### config.mk
export PLATFORM = asap7
export DESIGN_NAME = xb_crc8_engine
export DESIGN_NICKNAME = d
export VERILOG_FILES = /design/src/rtl/xb_crc8_pkg.sv /design/src/rtl/xb_byte_fifo.sv /design/src/rtl/xb_crc8_engine.sv
export SDC_FILE = /design/constraint.sdc
export NUM_CORES = 1
export LEC_CHECK = 0
export CAP_MARGIN = 0
export CORE_ASPECT_RATIO = 0.7
export CORE_MARGIN = 0.5
export CORE_UTILIZATION = 45
export CORNER = BC
export DETAILED_ROUTE_END_ITERATION = 6
export DONT_BUFFER_PORTS = 1
export PLACE_DENSITY = 0.66
export SLEW_MARGIN = 10
export SYNTH_ARGS = -nofsm -noshare
export SYNTH_HDL_FRONTEND = slang
export SYNTH_SLANG_ARGS = --single-unit
### constraint.sdc
# times in ps, capacitances in fF
create_clock -name clk -period 320 [get_ports clk]
set_clock_uncertainty 15 [all_clocks]
set_input_delay 32 -clock clk [delete_from_list [all_inputs] [get_ports clk]]
set_output_delay 32 -clock clk [all_outputs]
set_load 1 [all_outputs]
### src/rtl/xb_crc8_pkg.sv
// Shared types and defaults for the bit-serial CRC-8 engine.
package xb_crc8_pkg;

    localparam int unsigned CRC_W = 8;

    localparam logic [CRC_W-1:0] CRC8_POLY_DEF = 8'h07;
    localparam logic [CRC_W-1:0] CRC8_INIT_DEF = 8'h00;

    typedef enum logic {
        ST_IDLE  = 1'b0,
        ST_SHIFT = 1'b1
    } crc_state_e;

    // One MSB-first CRC step; the x^8 term of the polynomial is implicit.
    function automatic logic [CRC_W-1:0] crc8_step(
        input logic [CRC_W-1:0] crc,
        input logic             din,
        input logic [CRC_W-1:0] poly
    );
        logic fb;
        fb = crc[CRC_W-1] ^ din;
        return {crc[CRC_W-2:0], 1'b0} ^ (fb ? poly : CRC_W'(0));
    endfunction

endpackage

### src/rtl/xb_byte_fifo.sv
// Small byte FIFO with synchronous flush; caller qualifies push/pop against full/empty.
module xb_byte_fifo
    import xb_crc8_pkg::*;
#(
    parameter int unsigned DEPTH = 4
) (
    input  logic             clk,
    input  logic             rstn,
    input  logic             i_flush,
    input  logic             i_push,
    input  logic [CRC_W-1:0] i_din,
    input  logic             i_pop,
    output logic             o_full_c,
    output logic             o_empty_c,
    output logic [CRC_W-1:0] o_dout_c
);

    localparam int unsigned AW = $clog2(DEPTH);

    logic [CRC_W-1:0] r_mem [DEPTH];
    logic [AW-1:0]    r_wptr;
    logic [AW-1:0]    r_rptr;
    logic [AW:0]      r_count;

    // Pointers wrap naturally because DEPTH is a power of two.
    always_ff @(posedge clk or negedge rstn) begin
        if (!rstn) begin
            r_wptr  <= '0;
            r_rptr  <= '0;
            r_count <= '0;
        end else if (i_flush) begin
            r_wptr  <= '0;
            r_rptr  <= '0;
            r_count <= '0;
        end else begin
            if (i_push) r_wptr <= r_wptr + AW'(1);
            if (i_pop)  r_rptr <= r_rptr + AW'(1);
            case ({i_push, i_pop})
                2'b10:   r_count <= r_count + (AW+1)'(1);
                2'b01:   r_count <= r_count - (AW+1)'(1);
                default: r_count <= r_count;
            endcase
        end
    end

    always_ff @(posedge clk) begin
        if (i_push) r_mem[r_wptr] <= i_din;
    end

    assign o_full_c  = (r_count == (AW+1)'(DEPTH));
    assign o_empty_c = (r_count == '0);
    assign o_dout_c  = r_mem[r_rptr];

endmodule

### src/rtl/xb_crc8_engine.sv
// Bit-serial CRC-8 engine behind an AVR register wrapper, one bit per enabled cycle.
// Define XB_CRC8_INFIFO_EN for a FIFO_DEPTH-entry input FIFO; otherwise a single holding register.
module xb_crc8_engine
    import xb_crc8_pkg::*;
#(
    parameter logic [CRC_W-1:0] POLY       = CRC8_POLY_DEF,
    parameter logic [CRC_W-1:0] INIT       = CRC8_INIT_DEF,
    parameter int unsigned      FIFO_DEPTH = 4
) (
    input  logic             clk,
    input  logic             rstn,
    input  logic             clken,
    input  logic             enable,
    input  logic             crc_clr,
    input  logic             data_ex1_we,
    input  logic [CRC_W-1:0] data_ex1,
    output logic [CRC_W-1:0] data_ex2,
    output logic             busy,
    output logic             overflow
);

    crc_state_e       r_state;
    crc_state_e       w_state_nxt;
    logic [2:0]       r_bit_cnt;
    logic [2:0]       w_bit_cnt_nxt;
    logic [CRC_W-1:0] r_shift;
    logic [CRC_W-1:0] w_shift_nxt;
    logic [CRC_W-1:0] r_crc;
    logic [CRC_W-1:0] w_crc_nxt;
    logic             r_ovf;

    logic             w_full;
    logic             w_empty;
    logic [CRC_W-1:0] w_dout;
    logic             w_flush;
    logic             w_push;
    logic             w_pop;

    // Clear wins over everything; a push into a full buffer is fine if a pop frees a slot.
    assign w_flush = clken & crc_clr;
    assign w_pop   = clken & ~crc_clr & enable & (r_state == ST_IDLE) & ~w_empty;
    assign w_push  = clken & ~crc_clr & data_ex1_we & (~w_full | w_pop);

`ifdef XB_CRC8_INFIFO_EN
    xb_byte_fifo #(
        .DEPTH (FIFO_DEPTH)
    ) u_fifo (
        .clk       (clk),
        .rstn      (rstn),
        .i_flush   (w_flush),
        .i_push    (w_push),
        .i_din     (data_ex1),
        .i_pop     (w_pop),
        .o_full_c  (w_full),
        .o_empty_c (w_empty),
        .o_dout_c  (w_dout)
    );
`else
    logic             r_hold_vld;
    logic [CRC_W-1:0] r_hold;
    logic             w_unused_depth;

    always_ff @(posedge clk or negedge rstn) begin
        if (!rstn) begin
            r_hold_vld <= 1'b0;
            r_hold     <= '0;
        end else if (w_flush) begin
            r_hold_vld <= 1'b0;
        end else if (w_push) begin
            r_hold_vld <= 1'b1;
            r_hold     <= data_ex1;
        end else if (w_pop) begin
            r_hold_vld <= 1'b0;
        end
    end

    assign w_full         = r_hold_vld;
    assign w_empty        = ~r_hold_vld;
    assign w_dout         = r_hold;
    assign w_unused_depth = |FIFO_DEPTH;
`endif

    always_ff @(posedge clk or negedge rstn) begin
        if (!rstn) begin
            r_state   <= ST_IDLE;
            r_bit_cnt <= '0;
            r_shift   <= '0;
            r_crc     <= INIT;
        end else if (clken) begin
            r_state   <= w_state_nxt;
            r_bit_cnt <= w_bit_cnt_nxt;
            r_shift   <= w_shift_nxt;
            r_crc     <= w_crc_nxt;
        end
    end

    // Everything holds while enable is low, so a paused byte resumes mid-shift.
    always_comb begin
        w_state_nxt   = r_state;
        w_bit_cnt_nxt = r_bit_cnt;
        w_shift_nxt   = r_shift;
        w_crc_nxt     = r_crc;
        if (crc_clr) begin
            w_state_nxt   = ST_IDLE;
            w_bit_cnt_nxt = '0;
            w_crc_nxt     = INIT;
        end else if (enable) begin
            case (r_state)
                ST_IDLE: begin
                    if (!w_empty) begin
                        w_shift_nxt   = w_dout;
                        w_bit_cnt_nxt = '0;
                        w_state_nxt   = ST_SHIFT;
                    end
                end
                ST_SHIFT: begin
                    w_crc_nxt     = crc8_step(r_crc, r_shift[CRC_W-1], POLY);
                    w_shift_nxt   = {r_shift[CRC_W-2:0], 1'b0};
                    w_bit_cnt_nxt = r_bit_cnt + 3'd1;
                    if (r_bit_cnt == 3'd7) w_state_nxt = ST_IDLE;
                end
                default: w_state_nxt = ST_IDLE;
            endcase
        end
    end

    always_ff @(posedge clk or negedge rstn) begin
        if (!rstn) begin
            r_ovf <= 1'b0;
        end else if (clken) begin
            if (crc_clr)                                  r_ovf <= 1'b0;
            else if (data_ex1_we && w_full && !w_pop)     r_ovf <= 1'b1;
        end
    end

    assign data_ex2 = r_crc;
    assign overflow = r_ovf;
    assign busy     = (r_state != ST_IDLE) || !w_empty;

endmodule
==> Word level (Yosys, flattened, before mapping) <==
Index checks and enable logic that the tools add are counted.
{ "op_classes": {"reduce_logical": 14, "add_sub_neg": 1, "bitwise_logic": 14, "n_eq_ne": 3, "muxes": 20} }
{ "ops": {"columns": ["cell", "count"], "rows": [
  ["$mux 8", 4],
  ["$pmux 8 s2", 1],
  ["$mux 3", 4],
  ["$mux 1", 9],
  ["$xor 8x3->8", 1],
  ["$and 1x1->1", 7],
  ["$pmux 3 s2", 1],
  ["$reduce_and 2->1", 3],
  ["$reduce_and 3->1", 2],
  ["$reduce_bool 2->1", 3],
  ["$not 1->1", 4],
  ["$reduce_and 4->1", 1],
  ["$add 3x1->3 const B", 1],
  ["$eq 3x3->1 const B", 1],
  ["$ne 3x3->1 const B", 1],
  ["$reduce_bool 3->1", 1],
  ["$logic_and 1x1->1", 2],
  ["$ne 2x2->1 const B", 1],
  ["$pmux 1 s2", 1],
  ["$logic_not 1->1", 1],
  ["$logic_or 1x1->1", 1],
  ["$or 1x1->1", 1],
  ["$xor 1x1->1", 1]
]} }
{ "totals": {"out_inout_bits": 10, "reg_bits": 30, "word_cells": 59} }

==> Depth between registers and ports, before layout <==
Gate-level depths: netlist (run 1).
{ "depth": {"depth_word": 9, "depth_mapped": 7, "mapped_depth_nobuf": 4} }

==> Worst setup path before layout (run 1) <==
No wires, ideal clock.
{ "synth_path": {"path_kind": "reg2reg", "from": "reg r_state", "to": "reg r_hold[5]", "arrival_ps": 148.1, "stages_incl_launch_ff": 8, "n_path_buf": 3, "synth_period_minus_slack_ps": 177.7, "required_time_ps": 290.4, "setup_slack_ps": 142.3, "path_cell_list": "DFFASRHQNx1 BUFx6f AOI21x1 OR4x1 BUFx6f BUFx12f NAND2x1 OA21x2"} }
{ "synth_between": {"elab_chain_len": 6} }
{ "synth_rtl": {"columns": ["item", "line", "text"], "rows": [
  ["start: declaration", "xb_crc8_engine.sv:22", "crc_state_e r_state;"],
  ["start signal: assignment", "xb_crc8_engine.sv:90", "r_state <= w_state_nxt;"],
  ["$not 1->1", null, null],
  ["$and 1x1->1 (2 in series)", "xb_crc8_engine.sv:41", "assign w_pop = clken & ~crc_clr & enable & (r_state == ST_IDLE) & ~w_empty;"],
  ["$or 1x1->1", "xb_crc8_engine.sv:42", "assign w_push = clken & ~crc_clr & data_ex1_we & (~w_full | w_pop);"],
  ["$and 1x1->1", "xb_crc8_engine.sv:42", null],
  ["$reduce_and 2->1 (no source line)", null, null],
  ["end signal: assignment", "xb_crc8_engine.sv:71", "r_hold <= data_ex1;"],
  ["end: declaration", "xb_crc8_engine.sv:60", "logic [CRC_W-1:0] r_hold;"]
]} }
No other way between the ends.
A chain may end at the register's enable or synchronous reset.

==> Final worst setup path (run 1) <==
{ "layout_path": {"from": "reg r_hold_vld", "to": "reg r_hold[6]"} }
{ "layout_between": {"elab_chain_len": 4, "elab_cells_between_ends": 5, "cone_classes": "bitwise (4); reduce/logical (1)"} }
{ "layout_rtl": {"columns": ["item", "line", "text"], "rows": [
  ["start: declaration", "xb_crc8_engine.sv:59", "logic r_hold_vld;"],
  ["start signal: assignment", "xb_crc8_engine.sv:65", "r_hold_vld <= 1'b0;"],
  ["start signal: assignment", "xb_crc8_engine.sv:68", "r_hold_vld <= 1'b0;"],
  ["start signal: assignment", "xb_crc8_engine.sv:70", "r_hold_vld <= 1'b1;"],
  ["$and 1x1->1 / $not 1->1 (equally long branches)", null, null],
  ["$or 1x1->1 (*)", "xb_crc8_engine.sv:42", null],
  ["$and 1x1->1 (*)", "xb_crc8_engine.sv:42", null],
  ["$reduce_and 2->1 (no source line) (*)", null, null]
]} }
Mark *: on every way between the ends. The rest lies on a longest branch, timed or not.

==> summary.txt, run 1 <==
Max IR drop VDD: 3.808 mV
final setup fails: 0
total inserted antenna cells: 0
DRC: 0
TritonCTS clock tree: done
crit path to: r_hold[6]
largest net degree at the start of global routing: 31
WL final: 349 µm
number of buffers created by CTS: 5
Worst R2R Path Depth: 5
Slew Limit Headroom: 0.6856
Yosys reg bits: 30
Critical R2R Capture: r_hold[6]
1st-pass router iterations: 2
Avg Cell Area, Syn: 0.1539 µm²
crit share post-route: 0.6653
antenna-violating nets left: 0
Yosys warnings: 1
Die Wd: 9.445 µm
setup TNS: 0 ps
Total Routing Usage GR: 0.07409
clock slew seen by the registers of the worst setup and hold paths: 20 ps
DR iter-0 viols: 29
worst-path fanout max: 16
sequential area share after synthesis: 0.5062
unrepaired setup endpoints after global routing: false
vias post-DR: 1415
most frequent cells in the layout: DFFASRHQNx1, TIEHIx1, BUFx2, INVx1, NAND2x1
Setup WS pre-CTS: 121.5 ps
worst setup path class: flop to flop
Fmax: 4697 MHz
Synth Instances: 146
ys flop type: DFFASRHQNx1
Top Ports: 24
Hold Startpoint: enable
Worst Tran Pin Value: 100.6 ps
Row Count: 21
htree depth: 2
Worst-Skew Late Latency: 36 ps
vias in the first global route: 1398
DIE AREA: 65.28 µm²
Crit path required time: 328 ps
Leakage: 0.01128 µW
CP Launch Point: r_hold_vld
Area growth syn-to-layout: 18.36%
number of max-cap violations: 0
HP Class: input port to flop
clock sink count: 30
status: finished, final reports clean
Final min period: 212.9 ps
gp weighted congestion: 0.5380
Max Slew Vio Count: 0
share of cells above drive strength 1: 0.3116
Die Height: 6.912 µm
nets@finish: 212
Unique masters post-synth: 23
PnR worst setup slack: 107.1 ps
CP startpoint kind: flop
effective utilization at floorplan: 0.4734
clock buffer depth: 2
DR WL/cell: 1.448 µm
Worst Path Arrival: 221 ps
Cell Area, Synth: 22.47 µm²
Final Hold Viols: 0
grt ovf: 0
Async SR Flop Fraction: 1.000
placed wire-length estimate: 243.3 µm
setup slack, reg-to-reg: 107 ps
IO Port Bufs: 0
Cell Pwr Density: 14820 nW/µm²
Reg2Reg Launch Point: r_hold_vld
Avg Vias per Cell: 5.871
Clock Root Buffer: BUFx2
CP endpoint kind: flop
post-CTS sizing: 0
Core ar.: 47.46 µm²
first-pass GRT wire length: 617 µm
-- sequential cells by signal (all words and copies together), names as in the netlist --
signal and flops:
data_ex2 8, r_hold 8, r_shift 8, r_bit_cnt 3
overflow 1, r_hold_vld 1, r_state 1
-- worst max-delay path, stage by stage (launching register included) --
cell and delay, ps:
DFFASRHQNx1 55, AOI21x1 12, OR4x1 64, NAND2x1 19, OA21x2 18, BUFx2 13
-- cell type report --
class / instances / area (µm²)
clock buffer: 8 / 0.8894
fill: 268 / 20.86
inverter: 23 / 1.006
multi-input combinational: 84 / 9.025
sequential: 30 / 11.37
tap: 42 / 1.225
tie: 30 / 1.312
timing repair buffer: 24 / 1.764
-- logic make-up after synthesis --
logic type,synth area share
simple gates,0.1486
buf+inv,0.09020
compound gates,0.2317
other cells,0.001947
xor+xnor,0.02141
flops,0.5062
-- cell usage after synthesis, drive strengths merged (2+ instances only) --
library cell / instances / area share
XNOR2: 3 / 0.021
DFFASRHQN: 30 / 0.51
BUF: 8 / 0.045
OAI21: 2 / 0.010
OA21: 13 / 0.059
INV: 23 / 0.045
OR4: 3 / 0.014
OAI22: 8 / 0.052
AND2: 11 / 0.043
AOI211: 6 / 0.047
OR3: 6 / 0.024
NAND2: 14 / 0.055
AOI21: 3 / 0.016
AO21: 12 / 0.048
-- per-layer routing --
| metal | global-route usage | wire length, µm | vias up |
|---|---|---|---|
| M7 | 0 | 0 | - |
| M2 | 0.1791 | 141 | 789 |
| M5 | 0.01907 | 7 | 0 |
| M3 | 0.1413 | 171 | 57 |
| M6 | 0 | 0 | 0 |
| M4 | 0.02737 | 28 | 15 |
| M1 | - | - | 554 |
-- worst min-delay path by stage --
stage	endpoint	slack [ps]	cells after the start
global route	overflow	0.6	3
global placement	r_state	0.7	0
finish	overflow	1	3
floorplan	data_ex2[0]	0.1	0
detailed placement	overflow	0.5	0
CTS	overflow	0.07	3
-- timing repair --
| action | CTS | global route |
|---|---|---|
| endpoints found under the setup margin | 0 | 0 |
| setup buffers | 0 | 0 |
| hold endpoints to repair | 52 | 0 |
| hold buffers | 23 | 0 |
-- where the power goes --
group	switching [µW]	total [µW]	internal (µW)	leakage, µW
clock network	46.7	109	62.8	0.000674
registers	24.8	176	151	0.00338
logic	47.4	109	61.4	0.00723
-- stage by stage --
step	power (µW)	utilization	instances	cell area (µm²)	hold WS, ps
floorplan	267.5	-	175	23.74	0.09650
global placement	269.2	0.5063	210	24.03	0.6637
detailed placement	270.6	0.5063	210	24.03	0.4599
CTS	396.2	0.5604	241	26.59	0.07329
global route	407.5	0.5604	241	26.59	0.5885
finish	394.2	0.5604	241	26.59	1.498
(Power assumes the default switching activity.)
==> run 2, diff against run 1 <==
ABC_AREA = 1   (was not set)
clock period = 215 ps   (was 320 ps; I/O delays follow)
==> summary.txt, run 2 <==
status: finished, final reports clean
most common cell after layout, fill and taps aside: BUFx2
Hold Path Depth: 4 (+1)
Yosys warnings: 1 (unchanged)
Hold EP: r_state
first-pass GRT wire length: 710 µm (+15%)
CP endpoint kind: flop
Cell Pwr Density: 22390 nW/µm² (+51%)
Yosys reg bits: 30 (unchanged)
DIE AREA: 77.80 µm² (+19%)
worst setup path class: flop to flop
placed wire-length estimate: 283.9 µm (+17%)
Slew Limit Headroom: 0.6901 (+0.004455)
Worst Path Arrival: 204 ps (-17 ps)
Top Ports: 24 (unchanged)
unrepaired setup endpoints after global routing: false
Final min period: 194.5 ps (-18.39 ps)
clock buffer depth: 2 (unchanged)
IO Port Bufs: 0 (unchanged)
antenna-violating nets left: 0 (unchanged)
nets@finish: 263 (+24%)
Critical R2R Capture: r_hold[3]
number of max-cap violations: 0 (unchanged)
Final Hold Viols: 0 (unchanged)
clock sink count: 30 (unchanged)
hold_ws: 5.832 ps (+4.334 ps)
Row Count: 24 (+14%)
Die Wd: 10.33 µm (+9.4%)
DRC: 0 (unchanged)
Async SR Flop Fraction: 1.000 (unchanged)
Max IR drop VDD: 4.788 mV (+26%)
Avg Vias per Cell: 5.505 (-6.2%)
Crit path required time: 225 ps (-103 ps)
top post-synthesis cells by count: DFFASRHQNx1, INVx1, NOR2x1, OAI21x1, NAND2x1
largest net degree at the start of global routing: 31 (unchanged)
crit share post-route: 0.9046 (+0.2393)
most common cell in the netlist: DFFASRHQNx1
Core ar.: 60.19 µm² (+27%)
worst-path fanout max: 10 (-6)
Reg2Reg Launch Point: r_state
Leakage: 0.01644 µW (+46%)
Worst-Skew Late Latency: 37 ps (about the same)
share of cells above drive strength 1: 0.3414 (+0.02981)
Avg Cell Area, Syn: 0.1524 µm² (-0.99%)
clock slew seen by the registers of the worst setup and hold paths: 20 ps (about the same)
Synth Instances: 180 (+23%)
DR WL/cell: 1.327 µm (-8.4%)
vias in the first global route: 1585 (+13%)
sequential area share after synthesis: 0.4147 (-0.09149)
Worst R2R Path Depth: 7 (+2)
setup TNS: 0 ps (unchanged)
Unique masters post-synth: 23 (unchanged)
final setup fails: 0 (unchanged)
largest cells by area after synthesis: DFFASRHQNx1, OAI21x1, NOR2x1
1st-pass router iterations: 3 (+1)
Worst Tran Pin Value: 99.17 ps (-1.425 ps)
ys flop type: DFFASRHQNx1
WL final: 394 µm (+13%)
Area growth syn-to-layout: 19.67%
Fmax: 5142 MHz (+9.5%)
Max Slew Vio Count: 0 (unchanged)
Cell Area, Synth: 27.43 µm² (+22%)
DR iter-0 viols: 21 (-28%)
CP startpoint kind: flop
number of buffers created by CTS: 5 (unchanged)
most frequent cells in the layout: BUFx2, DFFASRHQNx1, TIEHIx1, INVx1, NOR2x1
largest area contributor in the netlist: DFFASRHQNx1
HP Class: input port to flop
total inserted antenna cells: 0 (unchanged)
Total Routing Usage GR: 0.07111 (-0.002972)
gp weighted congestion: 0.5020 (-6.7%)
TritonCTS clock tree: done
Clock Root Buffer: BUFx2
vias post-DR: 1635 (+16%)
grt ovf: 0 (unchanged)
effective utilization at floorplan: 0.4557 (-0.01776)
Die Height: 7.531 µm (+9.0%)
share of the synthesized area in the top cell type: 0.4147 (-0.09149)
htree depth: 2 (unchanged)
Hold Startpoint: crc_clr
setup slack, reg-to-reg: 21 ps (-87 ps)
[run 2: cell families (layout without fill, tap and decap cells)]
kind of cell	after synthesis	after routing	share of synthesized area
and+or+nand+nor	74	74	0.3232
AOI/OAI and AO/OA	38	38	0.1568
buffers and inverters	34	74	0.08612
DFF	30	30	0.4147
xor gates and xnor gates	3	3	0.01754
other	1	30	0.001595
[run 2: how the worst max path moves through the flow]
stage	from	to	slack, ps	depth (start not counted)
after floorplan	r_state	r_hold[0]	44	6
after global placement	r_state	r_hold[5]	26	5
after detailed placement	r_state	r_hold[1]	23	5
after CTS	r_state	r_hold[6]	3	6
after global routing	r_state	r_hold[5]	14	7
final	r_state	r_hold[3]	21	7
[run 2: per-layer routing]
metal  global-route usage  wire, µm  up-vias
M1                      -         -      665
M2                 0.1776       172      897
M3                 0.1271       183       56
M4                0.02205        25       17
M5                0.02204        12        0
M6                      0         0        0
M7                      0         0        -
[run 2: area by class of cell]
type	count	area, µm²
clock buffer	7	0.8311
fill	335	27.37
inverter	28	1.341
multi-input combinational	115	13.65
sequential	30	11.37
tap	48	1.400
tie	30	1.312
timing repair buffer	39	2.916
[run 2: metrics by stage]
| stage | total power [µW] | setup WS (ps) | instances | instance area, µm² | util |
|---|---|---|---|---|---|
| 2_1_floorplan | 533.5 | 44.13 | 209 | 28.69 | - |
| 3_3_place_gp | 539.3 | 26.33 | 253 | 29.25 | 0.4860 |
| 3_5_place_dp | 541.5 | 23.15 | 253 | 29.25 | 0.4860 |
| 4_1_cts | 733.1 | 2.855 | 294 | 32.56 | 0.5409 |
| 5_1_grt | 759.6 | 13.76 | 297 | 32.82 | 0.5453 |
| 6_report | 734.9 | 20.51 | 297 | 32.82 | 0.5453 |
[run 2: power by group]
group / total [µW] / switching (µW) / internal (µW)
combinational: 296 / 159 / 137
sequential: 274 / 37.4 / 236
clock: 165 / 71.6 / 93.7
[run 2: critical path: stages (launching register included)]
cell	delay, ps
DFFASRHQNx1	41
BUFx3	19
NAND2x1	9
OAI21x1	45
NAND3x1	10
BUFx2	20
NAND2x2	7
BUFx2	13
[run 2: what timing repair did]
item                                    CTS  global route
resized for setup                         0             0
hold buffers                             34             0
hold endpoints to repair                 51             0
setup buffers                             0             3
endpoints found under the setup margin    0             7
